This design was run with a modified .lib file in place of the original IHP SG13G2 PDK's. Gate delays, capacitances and power were changed (see the excerpt below), so these are not the results of the original IHP SG13G2. The PDK's .lef, .gds and wire RC files are unchanged.

[src/rtl/branch_target_predictor_pkg.sv]
// Shared definitions for the branch target predictor: direction-counter encodings
// and the PC index/tag slicing helpers.
package branch_target_predictor_pkg;

    typedef enum logic [1:0] {
        SNT = 2'b00,
        WNT = 2'b01,
        WT  = 2'b10,
        ST  = 2'b11
    } ctr_e;

    localparam ctr_e CTR_RESET = WNT;

    // Word-aligned PCs: bits [1:0] never take part in indexing or tagging.
    function automatic logic [63:0] pc_index(input logic [63:0] pc, input int idx_w);
        return (pc >> 2) & ((64'd1 << idx_w) - 64'd1);
    endfunction

    function automatic logic [63:0] pc_tag(input logic [63:0] pc, input int idx_w);
        return pc >> (idx_w + 2);
    endfunction

endpackage

[src/rtl/branch_target_predictor_if.sv]
// Fetch-lookup and execute-training bus of the branch target predictor.
interface branch_target_predictor_if #(
    parameter int XLEN   = 32,
    parameter int PERF_W = 32
);
    logic              inval;
    logic [XLEN-1:0]   pc_f;
    logic              hit_f;
    logic              taken_f;
    logic [XLEN-1:0]   target_f;
    logic [XLEN-1:0]   next_pc_f;
    logic              upd_en;
    logic [XLEN-1:0]   upd_pc;
    logic              upd_taken;
    logic [XLEN-1:0]   upd_target;
    logic              upd_jump;
    logic              upd_mispredict;
    logic [PERF_W-1:0] upd_count;
    logic [PERF_W-1:0] mispredict_count;

    modport master (
        output inval, pc_f, upd_en, upd_pc, upd_taken, upd_target, upd_jump, upd_mispredict,
        input  hit_f, taken_f, target_f, next_pc_f, upd_count, mispredict_count
    );

    modport slave (
        input  inval, pc_f, upd_en, upd_pc, upd_taken, upd_target, upd_jump, upd_mispredict,
        output hit_f, taken_f, target_f, next_pc_f, upd_count, mispredict_count
    );
endinterface

[src/rtl/branch_target_predictor_sat_counter2.sv]
// 2-bit saturating up/down direction counter with synchronous clear and force.
module sat_counter2
    import branch_target_predictor_pkg::*;
(
    input  logic clk,
    input  logic rst,
    input  logic clear,
    input  logic force_en,
    input  ctr_e force_val,
    input  logic inc,
    input  logic dec,
    output ctr_e ctr
);
    ctr_e ctr_q, ctr_d;

    always_comb begin
        ctr_d = ctr_q;
        if (clear) begin
            ctr_d = CTR_RESET;
        end else if (force_en) begin
            ctr_d = force_val;
        end else if (inc) begin
            if (ctr_q != ST) ctr_d = ctr_e'(ctr_q + 2'd1);
        end else if (dec) begin
            if (ctr_q != SNT) ctr_d = ctr_e'(ctr_q - 2'd1);
        end
    end

    always_ff @(posedge clk or posedge rst) begin
        if (rst) ctr_q <= CTR_RESET;
        else     ctr_q <= ctr_d;
    end

    assign ctr = ctr_q;

endmodule

[src/rtl/branch_target_predictor.sv]
// Direct-mapped branch target buffer with per-entry 2-bit direction counters.
// Lookup is combinational on pc_f; training from execute is applied on the clock edge.
module branch_target_predictor
    import branch_target_predictor_pkg::*;
#(
    parameter int XLEN    = 32,
    parameter int ENTRIES = 16,
    parameter int PERF_W  = 32
) (
    input logic clk,
    input logic rst,
    branch_target_predictor_if.slave bus
);
    localparam int IDX_W = $clog2(ENTRIES);
    localparam int TAG_W = XLEN - IDX_W - 2;

    logic [IDX_W-1:0]  idx_f, upd_idx;
    logic [TAG_W-1:0]  tag_f, upd_tag;

    logic [ENTRIES-1:0] valid_q, valid_d;
    logic [TAG_W-1:0]   tag_q    [ENTRIES];
    logic [TAG_W-1:0]   tag_d    [ENTRIES];
    logic [XLEN-1:0]    target_q [ENTRIES];
    logic [XLEN-1:0]    target_d [ENTRIES];
    logic [PERF_W-1:0]  upd_count_q, upd_count_d;
    logic [PERF_W-1:0]  mis_count_q, mis_count_d;
    ctr_e               ctr      [ENTRIES];

    logic upd_accept, upd_hit, upd_alloc, upd_write_tgt;

    assign idx_f   = IDX_W'(pc_index(64'(bus.pc_f), IDX_W));
    assign tag_f   = TAG_W'(pc_tag(64'(bus.pc_f), IDX_W));
    assign upd_idx = IDX_W'(pc_index(64'(bus.upd_pc), IDX_W));
    assign upd_tag = TAG_W'(pc_tag(64'(bus.upd_pc), IDX_W));

    // inval wins over a concurrent update; the update is then neither applied nor counted.
    assign upd_accept    = bus.upd_en & ~bus.inval;
    assign upd_hit       = valid_q[upd_idx] && (tag_q[upd_idx] == upd_tag);
    assign upd_alloc     = upd_accept & ~upd_hit & bus.upd_taken;
    assign upd_write_tgt = upd_accept & (upd_hit ? (bus.upd_jump | bus.upd_taken) : bus.upd_taken);

    always_comb begin
        valid_d     = valid_q;
        tag_d       = tag_q;
        target_d    = target_q;
        upd_count_d = upd_count_q;
        mis_count_d = mis_count_q;
        if (bus.inval) begin
            valid_d = '0;
        end else if (upd_alloc) begin
            valid_d[upd_idx] = 1'b1;
            tag_d[upd_idx]   = upd_tag;
        end
        if (upd_write_tgt) target_d[upd_idx] = bus.upd_target;
        if (upd_accept) begin
            upd_count_d = upd_count_q + PERF_W'(1);
            if (bus.upd_mispredict) mis_count_d = mis_count_q + PERF_W'(1);
        end
    end

    always_ff @(posedge clk or posedge rst) begin
        if (rst) begin
            valid_q     <= '0;
            upd_count_q <= '0;
            mis_count_q <= '0;
        end else begin
            valid_q     <= valid_d;
            upd_count_q <= upd_count_d;
            mis_count_q <= mis_count_d;
        end
    end

    // Tags and targets are qualified by valid, so they need no reset.
    always_ff @(posedge clk) begin
        tag_q    <= tag_d;
        target_q <= target_d;
    end

    for (genvar i = 0; i < ENTRIES; i++) begin : g_ctr
        logic sel;
        assign sel = upd_accept && (upd_idx == IDX_W'(i));

        sat_counter2 u_ctr (
            .clk       (clk),
            .rst       (rst),
            .clear     (bus.inval),
            .force_en  (sel && (upd_hit ? bus.upd_jump : bus.upd_taken)),
            .force_val (bus.upd_jump ? ST : WT),
            .inc       (sel && upd_hit && bus.upd_taken),
            .dec       (sel && upd_hit && !bus.upd_taken),
            .ctr       (ctr[i])
        );
    end

    assign bus.hit_f            = valid_q[idx_f] && (tag_q[idx_f] == tag_f);
    assign bus.taken_f          = bus.hit_f && ctr[idx_f][1];
    assign bus.target_f         = bus.hit_f ? target_q[idx_f] : '0;
    assign bus.next_pc_f        = bus.taken_f ? bus.target_f : bus.pc_f + XLEN'(4);
    assign bus.upd_count        = upd_count_q;
    assign bus.mispredict_count = mis_count_q;

endmodule

[src/flat_wrapper.sv]
// flat-port wrapper written by rule: the top's interface ports become plain ports
module branch_target_predictor_flat import branch_target_predictor_pkg::*;
#(
    parameter int XLEN    = 32,
    parameter int ENTRIES = 16,
    parameter int PERF_W  = 32
)
  (clk, rst, bus_inval, bus_pc_f, bus_upd_en, bus_upd_pc, bus_upd_taken, bus_upd_target, bus_upd_jump, bus_upd_mispredict, bus_hit_f, bus_taken_f, bus_target_f, bus_next_pc_f, bus_upd_count, bus_mispredict_count);
  branch_target_predictor_if #(.XLEN(XLEN), .PERF_W(PERF_W)) bus_i ();
  input logic clk;
  input logic rst;
  input wire logic [$bits(bus_i.inval)-1:0] bus_inval;
  input wire logic [$bits(bus_i.pc_f)-1:0] bus_pc_f;
  input wire logic [$bits(bus_i.upd_en)-1:0] bus_upd_en;
  input wire logic [$bits(bus_i.upd_pc)-1:0] bus_upd_pc;
  input wire logic [$bits(bus_i.upd_taken)-1:0] bus_upd_taken;
  input wire logic [$bits(bus_i.upd_target)-1:0] bus_upd_target;
  input wire logic [$bits(bus_i.upd_jump)-1:0] bus_upd_jump;
  input wire logic [$bits(bus_i.upd_mispredict)-1:0] bus_upd_mispredict;
  output wire logic [$bits(bus_i.hit_f)-1:0] bus_hit_f;
  output wire logic [$bits(bus_i.taken_f)-1:0] bus_taken_f;
  output wire logic [$bits(bus_i.target_f)-1:0] bus_target_f;
  output wire logic [$bits(bus_i.next_pc_f)-1:0] bus_next_pc_f;
  output wire logic [$bits(bus_i.upd_count)-1:0] bus_upd_count;
  output wire logic [$bits(bus_i.mispredict_count)-1:0] bus_mispredict_count;
  assign bus_i.inval = bus_inval;
  assign bus_i.pc_f = bus_pc_f;
  assign bus_i.upd_en = bus_upd_en;
  assign bus_i.upd_pc = bus_upd_pc;
  assign bus_i.upd_taken = bus_upd_taken;
  assign bus_i.upd_target = bus_upd_target;
  assign bus_i.upd_jump = bus_upd_jump;
  assign bus_i.upd_mispredict = bus_upd_mispredict;
  assign bus_hit_f = bus_i.hit_f;
  assign bus_taken_f = bus_i.taken_f;
  assign bus_target_f = bus_i.target_f;
  assign bus_next_pc_f = bus_i.next_pc_f;
  assign bus_upd_count = bus_i.upd_count;
  assign bus_mispredict_count = bus_i.mispredict_count;
  branch_target_predictor #(.XLEN(XLEN), .ENTRIES(ENTRIES), .PERF_W(PERF_W)) u_core (.clk(clk), .rst(rst), .bus(bus_i));
endmodule
[config.mk]
export PLATFORM = ihp-sg13g2
export DESIGN_NAME = branch_target_predictor_flat
export DESIGN_NICKNAME = d
export VERILOG_FILES = /design/src/rtl/branch_target_predictor_pkg.sv /design/src/rtl/branch_target_predictor_if.sv /design/src/rtl/branch_target_predictor_sat_counter2.sv /design/src/rtl/branch_target_predictor.sv /design/src/flat_wrapper.sv
export SDC_FILE = /design/constraint.sdc
export NUM_CORES = 2
export LEC_CHECK = 0
export ABC_AREA = 0
export ABC_CLOCK_PERIOD_IN_PS = 5800
export BUFFER_PORTS_ARGS = -buffer_cell sg13g2_buf_2
export CAP_MARGIN = 5
export CORE_AREA = 17 17 631 328
export CTS_CLUSTER_SIZE = 5
export DETAILED_ROUTE_END_ITERATION = 10
export DIE_AREA = 0 0 648 345
export GPL_TIMING_DRIVEN = 1
export LIB_FILES = /design/modified/sg13g2_stdcell_typ_1p20V_25C.lib
export PLACE_DENSITY = 0.73
export SLEW_MARGIN = 10
export SYNTH_ARGS = -nofsm -noshare
export SYNTH_HDL_FRONTEND = slang
export SYNTH_SLANG_ARGS = --single-unit
[constraint.sdc]
create_clock -name clk -period 5.8 [get_ports clk]
set_input_delay 0.87 -clock clk [delete_from_list [all_inputs] [get_ports clk]]
set_output_delay 0.87 -clock clk [all_outputs]
set_load 0.03 [all_outputs]
[ihp-sg13g2_excerpts/config.mk]
# Excerpt of ihp-sg13g2/config.mk
# The design's config.mk overrides what is set with ?=.
export DONT_USE_CELLS += \
sg13g2_lgcp_1 \
sg13g2_sighold \
sg13g2_slgcp_1 \
sg13g2_dfrbp_2
export MIN_ROUTING_LAYER    ?= Metal2
export MAX_ROUTING_LAYER    ?= Metal5
[ihp-sg13g2_excerpts/tech.lef]
# Excerpt of ihp-sg13g2/lef/sg13g2_tech.lef
LAYER Metal1
  TYPE ROUTING ;
  DIRECTION HORIZONTAL ;
  PITCH 0.42 ;
  WIDTH 0.16 ;
END Metal1
LAYER Metal2
  TYPE ROUTING ;
  DIRECTION VERTICAL ;
  PITCH 0.48 ;
  WIDTH 0.20 ;
END Metal2
LAYER Metal3
  TYPE ROUTING ;
  DIRECTION HORIZONTAL ;
  PITCH 0.42 ;
  WIDTH 0.20 ;
END Metal3
LAYER Metal4
  TYPE ROUTING ;
  DIRECTION VERTICAL ;
  PITCH 0.48 ;
  WIDTH 0.20 ;
END Metal4
LAYER Metal5
  TYPE ROUTING ;
  DIRECTION HORIZONTAL ;
  PITCH 0.42 ;
  WIDTH 0.20 ;
END Metal5
# Excerpt of ihp-sg13g2/lef/sg13g2_stdcell.lef
SITE CoreSite
  CLASS CORE ;
  SIZE 0.48 BY 3.78 ;
END CoreSite
[ihp-sg13g2_excerpts/setRC.tcl]
# Excerpt of ihp-sg13g2/setRC.tcl
# kohm/um and pF/um, for estimates until the routed wires are extracted.
set_layer_rc -layer Metal2 -resistance 2.53519E-03 -capacitance 1.69121E-04
set_layer_rc -layer Metal3 -resistance 1.54329E-03 -capacitance 1.82832E-04
set_layer_rc -layer Metal4 -resistance 6.31424E-04 -capacitance 1.66454E-04
set_layer_rc -layer Metal5 -resistance 6.84051E-04 -capacitance 8.57431E-05
set_wire_rc -signal -resistance 2.07259E-03 -capacitance 1.73072E-04
set_wire_rc -clock -resistance 2.48603E-03 -capacitance 1.44812E-04
[ihp-sg13g2_excerpts/modified/cells.lib]
/* Modified .lib (not the original IHP SG13G2 values) */
/* Excerpt of the modified library that the flow read. It holds, for a selection of cell families,
   the type with the most instances after synthesis. It also covers part of the worst setup path
   after synthesis. Some of that path's arcs have their delay table, with only the index points near
   the path's slews and loads. Where several tables fit an arc's edges, the slowest sets its delay;
   tables that set no delay on this path are left out. The other tables are samples, cut to their
   first index points. Other cells, attributes and tables are omitted. */
/* /design/modified/sg13g2_stdcell_typ_1p20V_25C.lib (modified) */
library (sg13g2_stdcell_typ_1p20V_25C) {
  delay_model : table_lookup;
  capacitive_load_unit (1,pf);
  leakage_power_unit : "1pW";
  time_unit : "1ns";
  voltage_unit : "1V";
  nom_voltage : 1.2;
  power_lut_template (POWER_7x7ds1) {
    variable_1 : input_transition_time;
    variable_2 : total_output_net_capacitance;
  }
  lu_table_template (TIMING_DELAY_7x7ds1) {
    variable_1 : input_net_transition;
    variable_2 : total_output_net_capacitance;
  }
  power_lut_template (passive_POWER_7x1ds1) {
    variable_1 : input_transition_time;
  }
  cell (sg13g2_a21oi_1) {
    area : 9.072;
    cell_leakage_power : 177.439;
    pin (Y) {
      direction : "output";
      function : "!((A1*A2)+B1)";
      max_capacitance : 0.3;
      timing () {
        related_pin : "A1";
        timing_sense : negative_unate;
        timing_type : combinational;
        cell_rise (TIMING_DELAY_7x7ds1) {
          index_1 ("0.0186, 0.0966, 0.174");
          index_2 ("0.001, 0.0234, 0.039");
          values ( \
            "0.0731799, 0.278777, 0.419228", \
            "0.113331, 0.329413, 0.470526", \
            "0.135309, 0.371985, 0.514894" \
          );
        }
      }
    }
    pin (A1) {
      direction : "input";
      capacitance : 0.00337559;
    }
    pin (A2) {
      direction : "input";
      capacitance : 0.00341543;
    }
    pin (B1) {
      direction : "input";
      capacitance : 0.00322368;
    }
  }
  cell (sg13g2_and2_1) {
    area : 9.072;
    cell_leakage_power : 195.406;
    pin (X) {
      direction : "output";
      function : "(A*B)";
      max_capacitance : 0.3;
      timing () {
        related_pin : "A";
        timing_sense : positive_unate;
        timing_type : combinational;
        cell_rise (TIMING_DELAY_7x7ds1) {
          index_1 ("0.0966, 0.174");
          index_2 ("0.001, 0.0234");
          values ( \
            "0.101442, 0.173292", \
            "0.123199, 0.195901" \
          );
        }
      }
    }
    pin (A) {
      direction : "input";
      capacitance : 0.00330533;
    }
    pin (B) {
      direction : "input";
      capacitance : 0.00329696;
    }
  }
  cell (sg13g2_buf_1) {
    area : 7.2576;
    cell_leakage_power : 119.142;
    pin (X) {
      direction : "output";
      function : "A";
      max_capacitance : 0.3;
      internal_power () {
        related_pin : "A";
        rise_power (POWER_7x7ds1) {
          index_1 ("0.0186, 0.0966");
          index_2 ("0.001, 0.0234, 0.039");
          values ( \
            "0.00428582, 0.00459332, 0.00458542", \
            "0.00408229, 0.00433433, 0.00439193" \
          );
        }
      }
    }
    pin (A) {
      direction : "input";
      capacitance : 0.00196915;
    }
  }
  cell (sg13g2_buf_4) {
    area : 14.5152;
    pin (X) {
      direction : "output";
      function : "A";
      max_capacitance : 1.2;
      timing () {
        related_pin : "A";
        timing_sense : positive_unate;
        timing_type : combinational;
        cell_rise (TIMING_DELAY_7x7ds1) {
          index_1 ("0.0186, 0.0966, 0.174");
          index_2 ("0.001, 0.0936");
          values ( \
            "0.114089, 0.23582", \
            "0.181225, 0.30486", \
            "0.228731, 0.356348" \
          );
        }
      }
    }
    pin (A) {
      direction : "input";
      capacitance : 0.00322087;
    }
  }
  cell (sg13g2_dfrbpq_1) {
    area : 48.9888;
    cell_leakage_power : 673.881;
    pin (Q) {
      direction : "output";
      function : "IQ";
      max_capacitance : 0.3;
      timing () {
        related_pin : "CLK";
        timing_sense : non_unate;
        timing_type : rising_edge;
        cell_rise (TIMING_DELAY_7x7ds1) {
          index_1 ("0.0186, 0.0966");
          index_2 ("0.001, 0.0234");
          values ( \
            "0.27042, 0.383292", \
            "0.335418, 0.449284" \
          );
        }
      }
    }
    pin (CLK) {
      direction : "input";
      capacitance : 0.0034898;
      internal_power () {
        rise_power (passive_POWER_7x1ds1) {
          index_1 ("0.0186, 0.0966, 0.174");
          values ( \
            "0.00762229, 0.00735574, 0.00737396" \
          );
        }
      }
    }
    pin (D) {
      direction : "input";
      capacitance : 0.00178872;
    }
    pin (RESET_B) {
      direction : "input";
      capacitance : 0.00640919;
    }
    ff (IQ,IQN) {
      clear : "RESET_B'";
      clocked_on : "CLK";
      next_state : "D";
    }
  }
  cell (sg13g2_inv_1) {
    area : 5.4432;
    cell_leakage_power : 74.9738;
    pin (Y) {
      direction : "output";
      function : "!(A)";
      max_capacitance : 0.3;
      timing () {
        related_pin : "A";
        timing_sense : negative_unate;
        timing_type : combinational;
        cell_rise (TIMING_DELAY_7x7ds1) {
          index_1 ("0.0186, 0.0966, 0.174");
          index_2 ("0.001, 0.0234");
          values ( \
            "0.0263228, 0.108668", \
            "0.0509868, 0.163045", \
            "0.0633079, 0.206118" \
          );
        }
      }
    }
    pin (A) {
      direction : "input";
      capacitance : 0.0030395;
    }
  }
  cell (sg13g2_mux2_1) {
    area : 18.144;
    cell_leakage_power : 337.484;
    pin (X) {
      direction : "output";
      function : "(!S*A0)+(S*A1)";
      max_capacitance : 0.3;
      internal_power () {
        related_pin : "S";
        rise_power (POWER_7x7ds1) {
          index_1 ("0.0186, 0.0966");
          index_2 ("0.001, 0.0234, 0.039");
          values ( \
            "0.00671681, 0.00699845, 0.0070188", \
            "0.00664922, 0.00691658, 0.0069598" \
          );
        }
      }
    }
    pin (A0) {
      direction : "input";
      capacitance : 0.00314202;
    }
    pin (A1) {
      direction : "input";
      capacitance : 0.00325961;
    }
    pin (S) {
      direction : "input";
      capacitance : 0.00570685;
    }
  }
  cell (sg13g2_mux4_1) {
    area : 38.1024;
    pin (X) {
      direction : "output";
      function : "(A0*(!S0*!S1))+(A1*(S0*!S1))+(A2*(!S0*S1))+(A3*(S0*S1))";
      max_capacitance : 0.3;
      timing () {
        related_pin : "S0";
        timing_sense : negative_unate;
        timing_type : combinational;
        when : "(A2 * !A3 * S1)";
        cell_fall (TIMING_DELAY_7x7ds1) {
          index_1 ("0.174, 0.3294, 0.6408");
          index_2 ("0.001, 0.0234");
          values ( \
            "0.42069, 0.551448", \
            "0.480894, 0.611343", \
            "0.570838, 0.701721" \
          );
        }
      }
    }
    pin (A0) {
      direction : "input";
      capacitance : 0.00314411;
    }
    pin (A1) {
      direction : "input";
      capacitance : 0.00311851;
    }
    pin (A2) {
      direction : "input";
      capacitance : 0.00314259;
    }
    pin (A3) {
      direction : "input";
      capacitance : 0.00321238;
    }
    pin (S0) {
      direction : "input";
      capacitance : 0.00932112;
    }
    pin (S1) {
      direction : "input";
      capacitance : 0.0056704;
    }
  }
  cell (sg13g2_nand2_1) {
    area : 7.2576;
    cell_leakage_power : 91.8075;
    pin (Y) {
      direction : "output";
      function : "!(A*B)";
      max_capacitance : 0.3;
      timing () {
        related_pin : "A";
        timing_sense : negative_unate;
        timing_type : combinational;
        cell_rise (TIMING_DELAY_7x7ds1) {
          index_1 ("0.0186, 0.0966");
          index_2 ("0.001, 0.0234, 0.039");
          values ( \
            "0.029079, 0.111181, 0.166523", \
            "0.0559432, 0.165777, 0.223092" \
          );
        }
      }
    }
    pin (A) {
      direction : "input";
      capacitance : 0.00253962;
    }
    pin (B) {
      direction : "input";
      capacitance : 0.00262075;
    }
  }
  cell (sg13g2_nor2_1) {
    area : 7.2576;
    cell_leakage_power : 140.97;
    pin (Y) {
      direction : "output";
      function : "!(A+B)";
      max_capacitance : 0.3;
    }
    pin (A) {
      direction : "input";
      capacitance : 0.00389207;
    }
    pin (B) {
      direction : "input";
      capacitance : 0.0037364;
    }
  }
  cell (sg13g2_nor4_1) {
    area : 10.8864;
    pin (Y) {
      direction : "output";
      function : "!(A+B+C+D)";
      max_capacitance : 0.3;
      timing () {
        related_pin : "A";
        timing_sense : negative_unate;
        timing_type : combinational;
        cell_rise (TIMING_DELAY_7x7ds1) {
          index_1 ("0.0186, 0.0966");
          index_2 ("0.001, 0.0234, 0.039");
          values ( \
            "0.199296, 0.658075, 0.973468", \
            "0.242797, 0.702918, 1.01911" \
          );
        }
      }
    }
    pin (A) {
      direction : "input";
      capacitance : 0.00382304;
    }
    pin (B) {
      direction : "input";
      capacitance : 0.00384384;
    }
    pin (C) {
      direction : "input";
      capacitance : 0.00380458;
    }
    pin (D) {
      direction : "input";
      capacitance : 0.00362572;
    }
  }
  cell (sg13g2_o21ai_1) {
    area : 9.072;
    cell_leakage_power : 134.238;
    pin (Y) {
      direction : "output";
      function : "!((A1+A2)*B1)";
      max_capacitance : 0.3;
      timing () {
        related_pin : "A1";
        timing_sense : negative_unate;
        timing_type : combinational;
        cell_rise (TIMING_DELAY_7x7ds1) {
          index_1 ("0.0186, 0.0966");
          index_2 ("0.001, 0.0234, 0.039");
          values ( \
            "0.0875624, 0.292951, 0.433589", \
            "0.124906, 0.335402, 0.47641" \
          );
        }
      }
    }
    pin (A1) {
      direction : "input";
      capacitance : 0.00286582;
    }
    pin (A2) {
      direction : "input";
      capacitance : 0.00283951;
    }
    pin (B1) {
      direction : "input";
      capacitance : 0.00272819;
    }
  }
  cell (sg13g2_or2_1) {
    area : 9.072;
    cell_leakage_power : 137.874;
    pin (X) {
      direction : "output";
      function : "(A+B)";
      max_capacitance : 0.3;
    }
    pin (A) {
      direction : "input";
      capacitance : 0.00232062;
    }
    pin (B) {
      direction : "input";
      capacitance : 0.00215929;
    }
  }
  cell (sg13g2_or4_1) {
    area : 14.5152;
    pin (X) {
      direction : "output";
      function : "(A+B+C+D)";
      max_capacitance : 0.3;
      timing () {
        related_pin : "C";
        timing_sense : positive_unate;
        timing_type : combinational;
        cell_fall (TIMING_DELAY_7x7ds1) {
          index_1 ("0.0186, 0.0966");
          index_2 ("0.001, 0.0234");
          values ( \
            "0.227746, 0.346441", \
            "0.262855, 0.382426" \
          );
        }
      }
    }
    pin (A) {
      direction : "input";
      capacitance : 0.00243258;
    }
    pin (B) {
      direction : "input";
      capacitance : 0.00234732;
    }
    pin (C) {
      direction : "input";
      capacitance : 0.00231653;
    }
    pin (D) {
      direction : "input";
      capacitance : 0.00223935;
    }
  }
  cell (sg13g2_tiehi) {
    area : 7.2576;
    cell_leakage_power : 98.1317;
    pin (L_HI) {
      direction : "output";
      function : "1";
    }
  }
  cell (sg13g2_xnor2_1) {
    area : 14.5152;
    cell_leakage_power : 305.784;
    pin (Y) {
      direction : "output";
      function : "!(A^B)";
      max_capacitance : 0.3;
    }
    pin (A) {
      direction : "input";
      capacitance : 0.0047223;
    }
    pin (B) {
      direction : "input";
      capacitance : 0.00427418;
    }
  }
  cell (sg13g2_xor2_1) {
    area : 14.5152;
    pin (X) {
      direction : "output";
      function : "(A^B)";
      max_capacitance : 0.3;
      timing () {
        related_pin : "B";
        timing_sense : positive_unate;
        timing_type : combinational;
        when : "!A";
        cell_fall (TIMING_DELAY_7x7ds1) {
          index_1 ("0.0186, 0.0966");
          index_2 ("0.001, 0.0234");
          values ( \
            "0.0858224, 0.150389", \
            "0.118909, 0.185006" \
          );
        }
      }
    }
    pin (A) {
      direction : "input";
      capacitance : 0.00482603;
    }
    pin (B) {
      direction : "input";
      capacitance : 0.00431391;
    }
  }
}
(results with the modified .lib)
# The excerpt's cells in the synthesized netlist
[synth_cell_usage]
columns = ["lib_cell", "n", "area_um2"]
rows = [
  ["mux2_1", 1070, 19414.1],
  ["dfrbpq_1", 1040, 50948.4],
  ["mux4_1", 373, 14212.2],
  ["buf_1", 267, 1937.8],
  ["nand2_1", 117, 849.1],
  ["xnor2_1", 98, 1422.5],
  ["o21ai_1", 93, 843.7],
  ["nor2_1", 83, 602.4],
  ["inv_1", 78, 424.6],
  ["and2_1", 58, 526.2],
  ["buf_4", 55, 798.3],
  ["xor2_1", 48, 696.7],
  ["a21oi_1", 43, 390.1],
  ["nor4_1", 16, 174.2],
  ["or2_1", 13, 117.9],
  ["or4_1", 7, 101.6],
  ["tiehi", 1, 7.3],
  ["types not in the excerpt (21)", 520, 7730.3],
  ["all cells", 3980, 101197.3],
]

# Slew, load and delay along the worst setup path after synthesis
# No wires, ideal clock.
[synth_launch]
kind = "input to output"
port_arrival_ns = 0.8700
[synth_path_arcs]
columns = ["lib_cell", "pins", "edge_in_out", "input_slew_ns", "load_cap_pF", "cell_delay_ns", "out_arrival_ns"]
rows = [
  ["buf_4", "A to X", "rise to rise", 0.0000, 0.0223, 0.1260, 0.9960],
  ["buf_4", "A to X", "rise to rise", 0.0622, 0.0912, 0.2713, 1.2672],
  ["buf_2", "A to X", "rise to rise", 0.1690, 0.1020, 0.4283, 1.6955],
  ["mux4_1", "S0 to X", "rise to fall", 0.3479, 0.0031, 0.4984, 2.1939],
  ["mux4_1", "A2 to X", "fall to fall", 0.0733, 0.0042, 0.3305, 2.5244],
  ["xor2_1", "B to X", "fall to fall", 0.0757, 0.0023, 0.1138, 2.6382],
  ["or4_1", "C to X", "fall to fall", 0.0483, 0.0039, 0.2564, 2.8946],
  ["nor4_1", "A to Y", "fall to rise", 0.0619, 0.0023, 0.2505, 3.1451],
  ["buf_2", "A to X", "rise to rise", 0.1916, 0.0269, 0.2626, 3.4077],
  ["and2_1", "A to X", "rise to rise", 0.1128, 0.0023, 0.1102, 3.5179],
  ["buf_2", "A to X", "rise to rise", 0.0278, 0.0274, 0.1625, 3.6804],
  ["buf_4", "A to X", "rise to rise", 0.1070, 0.0734, 0.2847, 3.9651],
  ["mux2_1", "S to X", "rise to fall", 0.1438, 0.0300, 0.4314, 4.3965],
]
[synth_capture]
arrival_time_ns = 4.3965
t_required_ns = 4.9300
path_slack_ns = 0.5335

(results with the modified .lib)
==> results.cfg <==
[floorplan]
start_util_pct = 53.88
num_io_pins = 233
n_tap_cell = 0
die_w_um = 648
core_um2 = 187800
die_y_um = 345
die-area_um2 = 223600
rows = 81

[layout]
antenna_cells = 0
drive_gt1_share_pct = 14.81
final_util_pct = 65.34
areaGrowthSynthToFinish_pct = 21.27
layout_commonest_cell = mux2_1
fillers = 8082
finalNonFillerCells = 5679
finalInstanceArea_um2 = 122700
final_nets = 5768
final_cell_mix = mux2_1 (1,069), dfrbpq_1 (1,033), tiehi (928)

[clock_network]
clk_path_buf_depth = 4
cts.clk_slew.worst_paths_ps = 40
clkLatencyLatePin_ps = 750
cts_tree = built
cts_root_buffer = buf_16
cts_sinks = 1040
cts_buffers = 257
cts_hold_buf = 0
htreeDepth = 5

[timing]
maxSlewHeadroom_pct = 63.18
drv_fanout = 1
period_needed_ps = 5882
finClkSkew_ps = 25.81
tightest_slew_ps = 923.3
setup_viol = 31
final-hold-violation-count = 0
clock.fmax_mhz = 170.0
setup_ws_ps = -82.49
rsz0062_at_grt = true
fin_crit_sh_pct = 101.4
tns_ps = -1460
slew_viol_final = 0

[detailed_routing]
wl_per_cell_um = 38.37
vias = 37090
wirelength_mm = 217.9
drc = 0
via_per_inst = 6.531
drt_iter0_drc = 2184
first_pass_iters = 5
ant_nets = 0

[synthesis]
yosysTopAreaCell = dfrbpq_1
synth_cell_types = 38
ys_ff_latch = 1040
synth_ff_type = dfrbpq_1
syn-mean-instance-area_um2 = 25.43
syn_area_um2 = 101200
netlist.area_leader.share_pct = 50.35
ys_warn_count = 1
syn_inst = 3980
ys_top_cells_by_area = dfrbpq_1 (50%), mux2_1 (19%), mux4_1 (14%)
ys_seq_area_share_pct = 50.35

[power_and_ir_drop]
pwr_density_cell_nw_per_um2 = 143.0
leakage_nw = 7951
vdd_drop_max_mv = 2.106

[worst_setup_path]
critical_path_class = in -> out
critPathMaxFanout = 8
required_ps = 4930
crit_path_start = bus_pc_f[2]
crit_arrival_ps = 5010
r2r_start = u_core.tag_q[320]$_DFFE_PP_
cp-end-kind = output pin
critPathLaunchType = input port

[global_routing]
grt_use_metal2_pct = 30.03
grt_pass1_vias = 39120
grt_overflow = 0
grt_pass1_wl_mm = 318.7
metal3_usage_pct = 19.81
grt.busiest_layer = Metal2
antenna_found_initial = 1
grt_max_degree = 17
metal4_usage_pct = 0.4599
grt_usage_pct = 12.30

[outcome]
violations = fanout limit, setup timing
outcome = complete, but fails checks

[flow_run]
drv_cap = 0

[hold_path]
hold_start = bus_upd_mispredict
hold_path_class = in -> reg

[placement]
post-place-ws_ps = -1534
dp_hpwl_mm = 165.5
dp.cells = 5398
place_area_um2 = 109300
place_congestion = 0.5035
io_buffer_count = 230
-- cells in the mapped netlist, types with 26 or more instances --
cell	n
a221oi_1	27
a21oi_1	43
nand3_1	74
nor3_1	36
dfrbpq_1	1040
xnor2_1	98
buf_4	55
nand2b_1	42
o21ai_1	93
inv_1	78
and2_1	58
buf_2	54
mux2_1	1070
buf_1	267
xor2_1	48
nand2_1	117
mux4_1	373
buf_16	26
buf_8	101
nand4_1	38
nor2_1	83
-- metal layers --
metal,wire length [um],part of all wire [%]
Metal4,7737,3.6
Metal3,96650,44
Metal5,324,0.15
Metal2,113200,52
-- sequential cells by signal, summed over array words and instances (netlist names) --
signal                       cells
u_core.tag_q                   416
u_core.valid_q                  16
u_core.bus.upd_count            32
u_core.bus.mispredict_count     32
u_core.target_q                512
u_core.g_ctr.u_ctr.ctr          32
-- cell type report --
cell class              count  area, um^2  area share (%)
flip-flops and latches   1040       50960           41.52
repair buffers           1002        9146           7.453
multi-input cells        2356       43060           35.09
clock buffers             273       12380           10.09
tie cells                 928        6735           5.488
inverters                  80       439.1          0.3578
-- power breakdown --
part | internal, mW | switching, mW | total, mW
logic | 0.842 | 0.902 | 1.74
clock network | 5.09 | 2.79 | 7.89
registers | 7.48 | 0.430 | 7.91
total | 13.4 | 4.13 | 17.6
-- critical path, cell delays in order --
cell and delay, ps:
buf_16 120, buf_2 250, buf_8 240, mux4_1 430
mux4_1 430, xor2_1 180, nor4_2 340, nand3_1 290
nor4_2 520, buf_2 320, and2_2 280, buf_16 230
mux2_1 310, buf_8 190
-- worst paths after layout --
path / endpoint / slack, ps / depth (start not counted)
worst max-delay path: bus_next_pc_f[0] / -80 / 14
worst min-delay path: u_core.bus.mispredict_count[0]$_DFFE_PP0P_ / 450 / 3
worst max register to register: u_core.target_q[479]$_DFFE_PP_ / 1040 / 13
worst min register to register: u_core.bus.upd_count[31]$_DFFE_PP0P_ / 450 / 1
max in group asynchronous: u_core.valid_q[7]$_DFFE_PP0P_ / 3290 / 5
min in group asynchronous: u_core.bus.upd_count[12]$_DFFE_PP0P_ / 830 / 2
-- per-stage QoR --
stage                     power (mW)  hold WS, ps
final                          17.55        447.7
after global routing           18.06        299.7
after CTS                      17.52        322.7
after detailed placement       9.656        439.8
after global placement         9.585        429.6
after floorplan                9.110        485.5
-- what timing repair did --
item / in CTS / in global routing
setup buffers: 3 / 5
pin swaps: 6 / 7
gates resized for setup: 122 / 30
setup endpoints to repair: 66 / 76
-- logic make-up (layout without fill, tap and decap cells) --
family / Yosys count / in the layout / share of synthesized area (%)
AOI/OAI and AO/OA: 204 / 204 / 2.079
other: 1 / 928 / 0.007172
DFF: 1040 / 1040 / 50.35
xor gates and xnor gates: 146 / 146 / 2.094
buffers and inverters: 583 / 1355 / 7.141
muxes: 1443 / 1443 / 33.23
and+or+nand+nor: 563 / 563 / 5.104
(Power assumes the default switching activity.)
